**config.mk**
```make
export PLATFORM = asap7
export DESIGN_NAME = rca_accumulator_8
export DESIGN_NICKNAME = d
export VERILOG_FILES = /design/src/rtl/rca_accumulator_8_pkg.sv /design/src/rtl/rca_accumulator_8_fa_rca_8.sv /design/src/rtl/rca_accumulator_8.sv
export SDC_FILE = /design/constraint.sdc
export NUM_CORES = 1
export LEC_CHECK = 0
export ABC_AREA = 0
export BUFFER_PORTS_ARGS = -buffer_cell BUFx2_ASAP7_75t_R
export CELL_PAD_IN_SITES_DETAIL_PLACEMENT = 0
export CELL_PAD_IN_SITES_GLOBAL_PLACEMENT = 1
export CORE_ASPECT_RATIO = 0.7
export CORE_MARGIN = 1
export CORE_UTILIZATION = 37
export CORNER = TC
export CTS_BUF_LIST = BUFx4_ASAP7_75t_R
export CTS_CLUSTER_SIZE = 24
export DETAILED_ROUTE_END_ITERATION = 10
export HOLD_SLACK_MARGIN = 5.0
export PLACE_DENSITY = 0.86
export SLEW_MARGIN = 40
export SYNTH_ARGS = -nofsm -noshare
export SYNTH_HDL_FRONTEND = slang
export SYNTH_SLANG_ARGS = --single-unit
```
**constraint.sdc**
```tcl
# times in ps, capacitances in fF
create_clock -name clk -period 420 [get_ports clk]
set_clock_uncertainty 10 [all_clocks]
set_input_delay 42 -clock clk [delete_from_list [all_inputs] [get_ports clk]]
set_output_delay 42 -clock clk [all_outputs]
set_load 1 [all_outputs]
```
**src/rtl/rca_accumulator_8_pkg.sv**
```systemverilog
// ============================================================================
// Module   : rca_accumulator_8_pkg
// Brief    : Shared state encoding and datapath width for rca_accumulator_8.
// Revision : 1.0  initial release
// ============================================================================
`default_nettype none

package rca_accumulator_8_pkg;

    localparam int c_DATA_W = 8;

    typedef enum logic [1:0] {
        IDLE  = 2'd0,
        ACCUM = 2'd1,
        HOLD  = 2'd2
    } state_e;

endpackage

`default_nettype wire

```
**src/rtl/rca_accumulator_8_fa_rca_8.sv**
```systemverilog
// ============================================================================
// Module   : fa_rca_8
// Brief    : 8-bit ripple-carry adder built from a chain of full adders.
// Revision : 1.0  initial release
// ============================================================================
`default_nettype none

module fa_rca_8
    import rca_accumulator_8_pkg::*;
(
    input  logic [c_DATA_W-1:0] a_i,
    input  logic [c_DATA_W-1:0] b_i,
    input  logic                cin_i,
    output logic [c_DATA_W-1:0] sum_o,
    output logic                carry_o
);

    logic [c_DATA_W:0] w_c;

    assign w_c[0] = cin_i;

    for (genvar i = 0; i < c_DATA_W; i++) begin : g_bit
        assign sum_o[i]  = a_i[i] ^ b_i[i] ^ w_c[i];
        assign w_c[i+1]  = (a_i[i] & b_i[i]) | (w_c[i] & (a_i[i] ^ b_i[i]));
    end

    assign carry_o = w_c[c_DATA_W];

endmodule

`default_nettype wire

```
**src/rtl/rca_accumulator_8.sv**
```systemverilog
// ============================================================================
// Module   : rca_accumulator_8
// Brief    : Packet accumulator around fa_rca_8 with valid/ready in and out.
//            Define SATURATE_EN to clamp the sum at 8'hFF after any carry-out.
// Revision : 1.0  initial release
// ============================================================================
`default_nettype none

module rca_accumulator_8
    import rca_accumulator_8_pkg::*;
#(
    parameter int MAX_BEATS = 16,
    parameter int COUNT_W   = $clog2(MAX_BEATS + 1)
) (
    input  logic                clk,
    input  logic                rst,
    input  logic                in_valid,
    output logic                in_ready,
    input  logic [c_DATA_W-1:0] in_data,
    input  logic                in_last,
    output logic                out_valid,
    input  logic                out_ready,
    output logic [c_DATA_W-1:0] out_sum,
    output logic                out_carry,
    output logic [COUNT_W-1:0]  out_count
);

    state_e                state_q, state_d;
    logic [c_DATA_W-1:0]   acc_q, acc_d;
    logic                  carry_q, carry_d;
    logic [COUNT_W-1:0]    count_q, count_d;

    logic [c_DATA_W-1:0]   w_add_sum;
    logic                  w_add_carry;
    logic [c_DATA_W-1:0]   w_acc_next;
    logic [COUNT_W-1:0]    w_count_inc;
    logic                  w_accept;
    logic                  w_hit_max;

    fa_rca_8 u_fa_rca_8 (
        .a_i     (acc_q),
        .b_i     (in_data),
        .cin_i   (1'b0),
        .sum_o   (w_add_sum),
        .carry_o (w_add_carry)
    );

    assign in_ready    = (state_q != HOLD);
    assign out_valid   = (state_q == HOLD);
    assign out_sum     = acc_q;
    assign out_carry   = carry_q;
    assign out_count   = count_q;

    assign w_accept    = in_valid && in_ready;
    assign w_count_inc = count_q + COUNT_W'(1);
    assign w_hit_max   = (w_count_inc == COUNT_W'(MAX_BEATS));

`ifdef SATURATE_EN
    // Once any carry has occurred the sum is pinned at all-ones for the packet.
    assign w_acc_next = (carry_q || w_add_carry) ? {c_DATA_W{1'b1}} : w_add_sum;
`else
    assign w_acc_next = w_add_sum;
`endif

    always_comb begin
        state_d = state_q;
        acc_d   = acc_q;
        carry_d = carry_q;
        count_d = count_q;
        case (state_q)
            IDLE, ACCUM: begin
                if (w_accept) begin
                    acc_d   = w_acc_next;
                    carry_d = carry_q | w_add_carry;
                    count_d = w_count_inc;
                    state_d = (in_last || w_hit_max) ? HOLD : ACCUM;
                end
            end
            HOLD: begin
                if (out_ready) begin
                    state_d = IDLE;
                    acc_d   = '0;
                    carry_d = 1'b0;
                    count_d = '0;
                end
            end
            default: begin
                state_d = IDLE;
                acc_d   = '0;
                carry_d = 1'b0;
                count_d = '0;
            end
        endcase
    end

    always_ff @(posedge clk) begin
        if (rst) begin
            state_q <= IDLE;
            acc_q   <= '0;
            carry_q <= 1'b0;
            count_q <= '0;
        end else begin
            state_q <= state_d;
            acc_q   <= acc_d;
            carry_q <= carry_d;
            count_q <= count_d;
        end
    end

endmodule

`default_nettype wire

```
==> flow_summary.json, run 1 <==
{
  "drtIter0Drc": 19,
  "synthesis.area_um2": 14.4,
  "worstRegToRegCells": 16,
  "place_inst": 185,
  "syn_inst": 122,
  "maxCapViolCount": 0,
  "crit_path_start_kind": "flip-flop",
  "gp_congestion": 0.472,
  "cp_slowest_cell": "DFFHQNx1",
  "crit_start": "out_sum[0]",
  "worstSetupPathType": "reg -> reg",
  "crit_path_end_kind": "flip-flop",
  "worst_slack_ps": -19.0,
  "cp_top_family": "adder cells",
  "die_y_um": 7.22,
  "dp_hpwl_um": 227,
  "ys.flop_type": "DFFHQNx1",
  "dr.pass1.iters": 2,
  "clock.fmax_mhz": 2280,
  "critPathBufInv": 6,
  "vias": 1102,
  "overflow": 0,
  "io_buffer_count": 28,
  "ys_top_cells_by_area": "DFFHQNx1, OA21x2, INVx1, FAx1, AND3x1",
  "synth_nets": 141,
  "setup_tns_ps": -32.5,
  "hp-class": "in -> reg",
  "comb_power_share": 0.288,
  "clockBufferDepth": 2,
  "ys_async_sr_fraction": 0,
  "drive_gt1_frac": 0.412,
  "fin_crit_ps": 439,
  "coreArea_um2": 38.0,
  "p_total_uw": 116,
  "top_level_ports": 29,
  "cts_tree": "done",
  "required_ps": 448,
  "htreeDepth": 1,
  "drc": 0,
  "finalHoldViolations": 0,
  "drt-vias-per-instance": 5.77,
  "r2r-end": "out_sum[7]",
  "insertion_delay_ps": 51,
  "drv_slew": 0,
  "dp_slack_ps": -24.4,
  "internal_power_uw": 81.5,
  "grt_pass1_wl_um": 478,
  "yosysTopAreaCell": "DFFHQNx1",
  "ys_ff_latch": 16,
  "grt_max_degree": 17,
  "r2r_setup_slack_ps": -19,
  "switching_share": 0.299,
  "wl_per_cell_um": 1.53,
  "vdd.ir_drop.worst_uv": 2120,
  "finalWirelength_um": 292,
  "cp.arrival_ps": 467,
  "wl_m3_um": 132,
  "layout.nets": 173,
  "worst_pin_slew_ps": 143,
  "netSwitchingPower_uw": 34.8,
  "p_leak_nw": 15.2,
  "power_density_nw_per_um2": 6560,
  "yosysTopAreaCellShare": 0.325,
  "fin_crit_sh": 1.05,
  "synth-warning-count": 1,
  "highest_layer": "M5",
  "fill_cells": 223,
  "synth.distinct_cells": 26,
  "instances_no_fill": 191,
  "max_stage_delay_ps": 55,
  "place_area_um2": 17.2,
  "rsz0062_at_grt": "yes",
  "grt_pass1_vias": 1123,
  "fin_area_um2": 17.7,
  "timing.rr.start": "out_sum[0]",
  "synth_seq_area_share": 0.325,
  "dieWidth_um": 9.45,
  "cts_made_buffers": 3,
  "timing.slew.headroom": 0.553,
  "status": "complete, but fails checks",
  "drt-m2-wl_um": 118,
  "critical_path.endpoint": "out_sum[7]",
  "ant_nets": 0,
  "cts.clk_slew.worst_paths_ps": 20,
  "final_core_util": 0.467,
  "globalRouteTotalUtil": 0.0546,
  "crit_chain": "INVx1 > NAND2x1 > FAx1 > INVx1 > FAx1 > INVx1 > FAx1 > INVx1 > FAx1 > INVx1 > FAx1 > INVx1 > FAx1 > XNOR2x2 > OR4x1 > AOI21x1",
  "violations": "setup timing",
  "syn_avg_cell_area_um2": 0.118,
  "path_depth": 16,
  "design.die.area_um2": 68.2,
  "power_frac_seq": 0.466,
  "fp-row-count": 19,
  "num_antenna_cells": 0,
  "hold_ws_ps": 19.3,
  "wl_m4_um": 26,
  "area_growth_pct": 23.2,
  "root_buffer": "BUFx4",
  "cp_max_fo": 2,
  "setup_viol": 2,
  "clockPowerShare": 0.246,
  "cts_resized": 0,
  "start_util": 0.379,
  "cts.sinks": 16
}
## worst register-to-register path: cells and delay by family, from the launching register on
kind                       cells  stage delay (ps)
xor gates and xnor gates       1               43
AOI/OAI and AO/OA              1               13
DFF                            1               55
and+or+nand+nor                2               55
adders and majority gates      6              145
buffers and inverters          6              106
## cell usage after synthesis (2+ instances only)
master / number
INVx1: 32
OR4x1: 2
AOI211x1: 2
AOI21x1: 3
OA211x2: 3
BUFx2: 3
FAx1: 6
NOR2x1: 4
NAND2x1: 4
DFFHQNx1: 16
BUFx6f: 2
AND4x1: 2
OA21x2: 17
OR5x1: 2
AND3x1: 10
AO21x1: 2
OR3x1: 3
## registers in the layout, summed over array words and instances (netlist names)
register and flops:
state_q 2, out_count 5, out_sum 8, out_carry 1
## metal layers
metal | GRT usage | up-vias
M1 | - | 443
M2 | 0.120 | 574
M3 | 0.106 | 67
M4 | 0.0224 | 18
M5 | 0.0178 | 0
M6 | 0 | 0
M7 | 0 | -
## timing repair
action                     in CTS  in global routing
setup buffers                   0                  1
hold buffers                    1                  0
setup endpoints to repair       2                  2
hold endpoints to repair        1                  0
## area by class of cell
type	instances	area, um^2	area share
Clock inverter	1	0.0583	0.00329
Multi-Input combinational cell	67	7.61	0.430
Inverter	33	1.50	0.0848
Tap cell	38	1.11	0.0626
Clock buffer	3	0.306	0.0173
Sequential cell	16	4.67	0.263
Timing Repair Buffer	33	2.46	0.139
## kinds of logic (layout without fill, tap and decap cells)
logic type | after synthesis | count (layout) | synth area share
buffers and inverters | 39 | 70 | 0.146
DFF | 16 | 16 | 0.325
xor gates and xnor gates | 1 | 1 | 0.0112
adders and majority gates | 7 | 7 | 0.0943
and+or+nand+nor | 30 | 30 | 0.194
AOI/OAI and AO/OA | 29 | 29 | 0.230
## worst min-delay path by stage
stage          slack [ps]           end          from  cells after the start
2_1_floorplan          50  out_count[3]  out_count[3]                      1
3_3_place_gp           53  out_count[3]  out_count[3]                      1
3_5_place_dp           53  out_count[3]  out_count[3]                      1
4_1_cts                19    out_sum[7]           rst                      3
5_1_grt                21    out_sum[7]           rst                      3
6_report               19    out_sum[7]           rst                      3
## power by group through the flow
stage	registers [mW]	clock network (mW)	logic, mW
2_1_floorplan	0.0550	0	0.0259
6_report	0.0542	0.0286	0.0335
5_1_grt	0.0544	0.0300	0.0352
4_1_cts	0.0542	0.0290	0.0335
3_5_place_dp	0.0560	0	0.0331
3_3_place_gp	0.0559	0	0.0326
## cells in the final DEF (no fill, tap or decap)
master,synthesis,routed
OA21x2,17,17
OA211x2,3,3
BUFx2,3,29
AND5x1,1,1
OAI21x1,1,1
FAx1,6,6
AO21x1,2,2
AND2x2,1,1
XNOR2x2,1,1
NAND2x1,4,4
OR4x1,2,2
OR3x1,3,3
INVx2,0,1
BUFx3,1,4
AOI211x1,2,2
OR5x1,2,2
AND3x2,1,1
NOR2x1,4,4
MAJx2,1,1
AO31x2,1,1
AND4x1,2,2
BUFx4,0,3
DFFHQNx1,16,16
AOI21x1,3,3
INVx1,32,32
INVx5,1,1
AND3x1,10,10
No activity file was read; power rests on OpenSTA's default activity.
==> run 2: changes to the inputs <==
--- a/config.mk
+++ b/config.mk
@@ -7,17 +7,15 @@
 export LEC_CHECK = 0
 export ABC_AREA = 0
 export BUFFER_PORTS_ARGS = -buffer_cell BUFx2_ASAP7_75t_R
-export CELL_PAD_IN_SITES_DETAIL_PLACEMENT = 0
-export CELL_PAD_IN_SITES_GLOBAL_PLACEMENT = 1
 export CORE_ASPECT_RATIO = 0.7
 export CORE_MARGIN = 1
-export CORE_UTILIZATION = 37
+export CORE_UTILIZATION = 40
 export CORNER = TC
 export CTS_BUF_LIST = BUFx4_ASAP7_75t_R
 export CTS_CLUSTER_SIZE = 24
 export DETAILED_ROUTE_END_ITERATION = 10
 export HOLD_SLACK_MARGIN = 5.0
-export PLACE_DENSITY = 0.86
+export PLACE_DENSITY = 0.74
 export SLEW_MARGIN = 40
 export SYNTH_ARGS = -nofsm -noshare
 export SYNTH_HDL_FRONTEND = slang
==> run 2 against run 1 <==
- the run still ends with setup timing unresolved
- register-to-register slack hardly changed
- hold slack worse by 2.0 ps
- worst setup slack worse by 0.26 ps
- cell count is 1.0% lower
- global-route usage is 0.26 points higher
- critical path depth is 1 higher
- final area is 0.33% lower
- fmax hardly changed
- core utilization is 4.3 points higher
- combinational power hardly changed
- wire length is 3.1% lower
- via count is 2.3% higher
- critical endpoint unchanged
- highest routed layer unchanged
==> flow_summary.json, run 2 (synthesis gave the netlist of run 1 again) <==
{
  "drt-m2-wl_um": 114,
  "gp_congestion": 0.504,
  "cts.clk_slew.worst_paths_ps": 20,
  "wl_m4_um": 29,
  "insertion_delay_ps": 51,
  "clock.fmax_mhz": 2280,
  "area_growth_pct": 22.8,
  "rsz0062_at_grt": "yes",
  "root_buffer": "BUFx4",
  "hold_ws_ps": 17.3,
  "num_antenna_cells": 0,
  "layout.nets": 173,
  "dr.pass1.iters": 3,
  "clockBufferDepth": 2,
  "largest_reg_flops": 8,
  "timing.slew.headroom": 0.559,
  "power_density_nw_per_um2": 6610,
  "hp-start": "rst",
  "grt_pass1_vias": 1145,
  "grt_pass1_wl_um": 485,
  "drv_slew": 0,
  "wl_per_cell_um": 1.50,
  "p_leak_nw": 15.2,
  "fp-row-count": 18,
  "drive_gt1_frac": 0.412,
  "io_buffer_count": 28,
  "finalHoldViolations": 0,
  "coreArea_um2": 34.6,
  "globalRouteTotalUtil": 0.0571,
  "drt-vias-per-instance": 5.96,
  "worstSetupPathType": "reg -> reg",
  "cts_made_buffers": 3,
  "cp_max_fo": 2,
  "drtIter0Drc": 12,
  "design.die.area_um2": 64.3,
  "timing.rr.start": "out_sum[0]",
  "required_ps": 457,
  "top_level_ports": 29,
  "vdd.ir_drop.worst_uv": 1460,
  "hp-class": "in -> reg",
  "status": "complete, but fails checks",
  "crit_path_end_kind": "flip-flop",
  "instances_no_fill": 189,
  "fin_crit_ps": 439,
  "setup_tns_ps": -35.3,
  "cp_slowest_cell": "DFFHQNx1",
  "critPathBufInv": 6,
  "vias": 1127,
  "drc": 0,
  "violations": "setup timing",
  "die_y_um": 7.02,
  "worst_pin_slew_ps": 141,
  "dp_slack_ps": -27.3,
  "max_stage_delay_ps": 55,
  "cp.arrival_ps": 476,
  "dieWidth_um": 9.17,
  "ant_nets": 0,
  "cts.sinks": 16,
  "crit_chain": "INVx1 > NAND2x1 > FAx1 > INVx1 > FAx1 > INVx1 > FAx1 > INVx1 > FAx1 > INVx1 > FAx1 > INVx1 > FAx1 > XNOR2x2 > OA211x2 > AOI21x1 > AOI21x1",
  "htreeDepth": 1,
  "fin_crit_sh": 1.05,
  "grt_max_degree": 17,
  "crit_start": "out_sum[0]",
  "cp_top_family": "adder cells",
  "maxCapViolCount": 0,
  "worst_slack_ps": -19.3,
  "final_cell_mix": "INVx1, BUFx2, OA21x2",
  "crit_path_start_kind": "flip-flop",
  "place_inst": 183,
  "dp_hpwl_um": 225,
  "cts_tree": "done",
  "setup_viol": 2,
  "wl_m3_um": 128,
  "start_util": 0.415,
  "overflow": 0,
  "finalWirelength_um": 283,
  "layout_commonest_cell": "INVx1"
}
[run 2: cell counts in the layout (fill, tap and decap cells not counted)]
Identical to the previous run, type by type.
[run 2: worst paths after layout]
check             slack, ps           end  cells past startpoint
setup / recovery        -19    out_sum[7]                     17
hold reg to reg          55  out_count[3]                      1
setup reg to reg        -19    out_sum[7]                     17
hold / removal           17    out_sum[7]                      3
[run 2: layout make-up]
type	count	area [um^2]
clock buffer	3	0.306
clock inverter	1	0.0583
fill	218	17.0
inverter	33	1.50
multi-input combinational	67	7.61
sequential	16	4.67
tap	36	1.05
timing repair buffer	33	2.46
[run 2: metrics by stage]
stage | cell area (um^2) | util | total power, mW
after detailed placement | 17.1 | 0.495 | 0.0891
after floorplan | 14.4 | - | 0.0809
final | 17.7 | 0.510 | 0.117
after global placement | 17.1 | 0.495 | 0.0885
after CTS | 17.7 | 0.510 | 0.117
after global routing | 17.7 | 0.510 | 0.120
[run 2: what timing repair did]
item                                    CTS  global route
setup buffers                             1             0
endpoints found under the setup margin    2             3
hold buffers                              1             0
gates cloned                              0             0
gates resized for setup                   0             0
endpoints found under the hold margin     2             0
[run 2: worst min-delay path, stage by stage]
cell and delay (ps):
BUFx2 13, BUFx2 26, AOI21x1 11
[run 2: power breakdown]
| part | leakage (nW) | internal (mW) | switching, mW | total [mW] |
|---|---|---|---|---|
| Combinational | 11.2 | 0.0178 | 0.0155 | 0.0333 |
| Clock | 0.409 | 0.0136 | 0.0156 | 0.0292 |
| Sequential | 3.57 | 0.0500 | 0.00409 | 0.0541 |
| Total | 15.2 | 0.0814 | 0.0352 | 0.117 |
[run 2: per-layer routing]
metal | vias up | global-route usage | part of all wire
M1 | 443 | - | -
M2 | 600 | 0.128 | 0.40
M3 | 69 | 0.106 | 0.45
M4 | 15 | 0.0305 | 0.10
M5 | 0 | 0.0156 | 0.039
M6 | 0 | 0 | 0
M7 | - | 0 | 0
==> run 3: changes to the inputs <==
--- a/config.mk
+++ b/config.mk
@@ -19,4 +19,6 @@
 export SLEW_MARGIN = 40
 export SYNTH_ARGS = -nofsm -noshare
 export SYNTH_HDL_FRONTEND = slang
+export SYNTH_HIERARCHICAL = 1
+export SYNTH_MINIMUM_KEEP_SIZE = 0
 export SYNTH_SLANG_ARGS = --single-unit
==> run 3 against run 2 <==
- the run still ends with setup timing unresolved
- die area up 5.9%
- core utilization is 2.1 points lower
- clock power about the same
- hold slack better by 0.26 ps
- via count increased by 1.3%
- synthesized cell count grew 6.6%
- first-iteration DRC count decreased by 75%
- highest routed layer unchanged
==> flow_summary.json, run 3 <==
{
  "status": "complete, but fails checks",
  "violations": "setup timing",
  "place_area_um2": 18.1,
  "ys_async_sr_fraction": 0,
  "start_util": 0.409,
  "synth_comb_area_leader": "simple AND/OR/NAND/NOR gates",
  "ys_top_cells_by_area": "DFFHQNx1, OA21x2, FAx1, INVx3, AND3x1",
  "io_buffer_count": 28,
  "top_level_ports": 29,
  "hp-class": "in -> reg",
  "crit_path_end_kind": "flip-flop",
  "cp_max_fo": 2,
  "synth-simple-area-share": 0.206,
  "wl_m4_um": 31,
  "layout_commonest_cell": "BUFx2",
  "crit_path_start_kind": "flip-flop",
  "multi_input_area_um2": 7.81,
  "cts_tree": "done",
  "yosysTopAreaCell": "DFFHQNx1",
  "fill_cells": 209,
  "dp_slack_ps": -97.6,
  "cp.arrival_ps": 544,
  "gp_congestion": 0.503,
  "grt_max_degree": 18,
  "ys.flop_type": "DFFHQNx1",
  "syn_avg_cell_area_um2": 0.119,
  "globalRouteTotalUtil": 0.0595,
  "crit_chain": "INVx2 > FAx1 > INVx3 > FAx1 > INVx3 > FAx1 > INVx3 > FAx1 > INVx3 > FAx1 > INVx3 > FAx1 > INVx3 > FAx1 > INVx3 > FAx1 > INVx3 > AND3x1 > OA21x2",
  "p_leak_nw": 16.2,
  "maxCapViolCount": 0,
  "instances_no_fill": 196,
  "worst_slack_ps": -93.9,
  "required_ps": 450,
  "wl_per_cell_um": 1.60,
  "drt-vias-per-instance": 5.83,
  "synth-xor-area-share": 0,
  "drive_gt1_frac": 0.519,
  "dp_hpwl_um": 235,
  "insertion_delay_ps": 51,
  "fin_area_um2": 18.5,
  "drc": 0,
  "coreArea_um2": 38.0,
  "fin_crit_sh": 1.22,
  "drtIter0Drc": 3,
  "die_y_um": 7.21,
  "place_inst": 191,
  "drv_slew": 0,
  "clockBufferDepth": 2,
  "largest_reg_flops": 8,
  "fin_crit_ps": 514,
  "finalHoldViolations": 0,
  "synth_nets": 151,
  "setup_tns_ps": -206,
  "cp_slowest_cell": "FAx1",
  "vdd.ir_drop.worst_uv": 2150,
  "num_antenna_cells": 0,
  "synthesis.area_um2": 15.5,
  "ys_top_cells_by_count": "INVx1, OA21x2, INVx3",
  "synth-warning-count": 33,
  "setup_viol": 4,
  "yosysTopAreaCellShare": 0.300,
  "regArea_um2": 4.67,
  "synth_seq_area_share": 0.300,
  "ys_ff_latch": 16,
  "max_stage_delay_ps": 60,
  "synth_compound_area_frac": 0.192,
  "clock.fmax_mhz": 1950,
  "final_core_util": 0.489,
  "worst_pin_slew_ps": 143,
  "vias": 1142,
  "layout.nets": 180,
  "grt_pass1_wl_um": 509,
  "p_total_uw": 131,
  "yosys.cell_count.top_type": "INVx1",
  "design.die.area_um2": 68.1,
  "hold_ws_ps": 17.6,
  "fp-row-count": 19,
  "cts.clk_slew.worst_paths_ps": 21,
  "drt-m2-wl_um": 119,
  "dieWidth_um": 9.45,
  "power_density_nw_per_um2": 7090,
  "cts_made_buffers": 3,
  "cts.sinks": 16,
  "final_cell_mix": "BUFx2, INVx1, OA21x2",
  "synth_fa_ha_area_frac": 0.105,
  "htreeDepth": 1,
  "ant_nets": 0,
  "worstSetupPathType": "reg -> reg",
  "dr.pass1.iters": 2,
  "area_growth_pct": 19.4,
  "highest_layer": "M5",
  "timing.slew.headroom": 0.554,
  "wl_m3_um": 148,
  "syn_inst": 130,
  "finalWirelength_um": 314,
  "overflow": 0,
  "grt_pass1_vias": 1157,
  "cts_resized": 0,
  "rsz0062_at_grt": "yes",
  "root_buffer": "BUFx4",
  "synth.distinct_cells": 26
}
-- run 3: layer usage --
metal  global-route usage  vias up
M1                      -      443
M2                  0.119      611
M3                  0.122       72
M4                 0.0291       16
M5                 0.0204        0
M6                      0        0
M7                      0        -
-- run 3: worst max-delay path, delay by kind of cell, from the launching register on --
| kind | cells | cell delay, ps |
|---|---|---|
| AND/OR/NAND/NOR | 1 | 25 |
| buffers and inverters | 9 | 112 |
| AO/OA/AOI/OAI | 1 | 21 |
| flip-flops | 1 | 57 |
| adder cells (fa/ha/maj) | 8 | 276 |
-- run 3: timing repair --
action	CTS	global route
endpoints found under the hold margin	1	0
gates cloned	0	0
setup buffers	0	0
hold buffers	1	0
setup endpoints to repair	4	4
-- run 3: cell type report --
| type | instances | area share |
|---|---|---|
| clock buffer | 3 | 0.0165 |
| sequential | 16 | 0.252 |
| tap | 38 | 0.0597 |
| clock inverter | 1 | 0.00314 |
| inverter | 38 | 0.117 |
| multi-input combinational | 67 | 0.421 |
| timing repair buffer | 32 | 0.128 |
| tie | 1 | 0.00236 |
-- run 3: worst paths after layout --
| path | startpoint | to | slack (ps) | cells after the start |
|---|---|---|---|---|
| worst max-delay path | out_sum[0] | out_sum[7] | -94 | 19 |
| worst min-delay path | rst | state_q[1] | 18 | 3 |
| worst max register to register | out_sum[0] | out_sum[7] | -94 | 19 |
| worst min register to register | out_carry | out_carry | 59 | 2 |
-- run 3: power by group --
group,internal (mW),total (mW),switching (mW)
sequential,0.0507,0.0538,0.00308
clock,0.0136,0.0294,0.0159
combinational,0.0232,0.0482,0.0250
-- run 3: kinds of logic (layout without fill, tap and decap cells) --
kind of cell	after synthesis	count (layout)
and+or+nand+nor	32	32
DFF	16	16
AOI/OAI and AO/OA	27	27
buffers and inverters	46	74
other	1	1
adders and majority gates	8	8
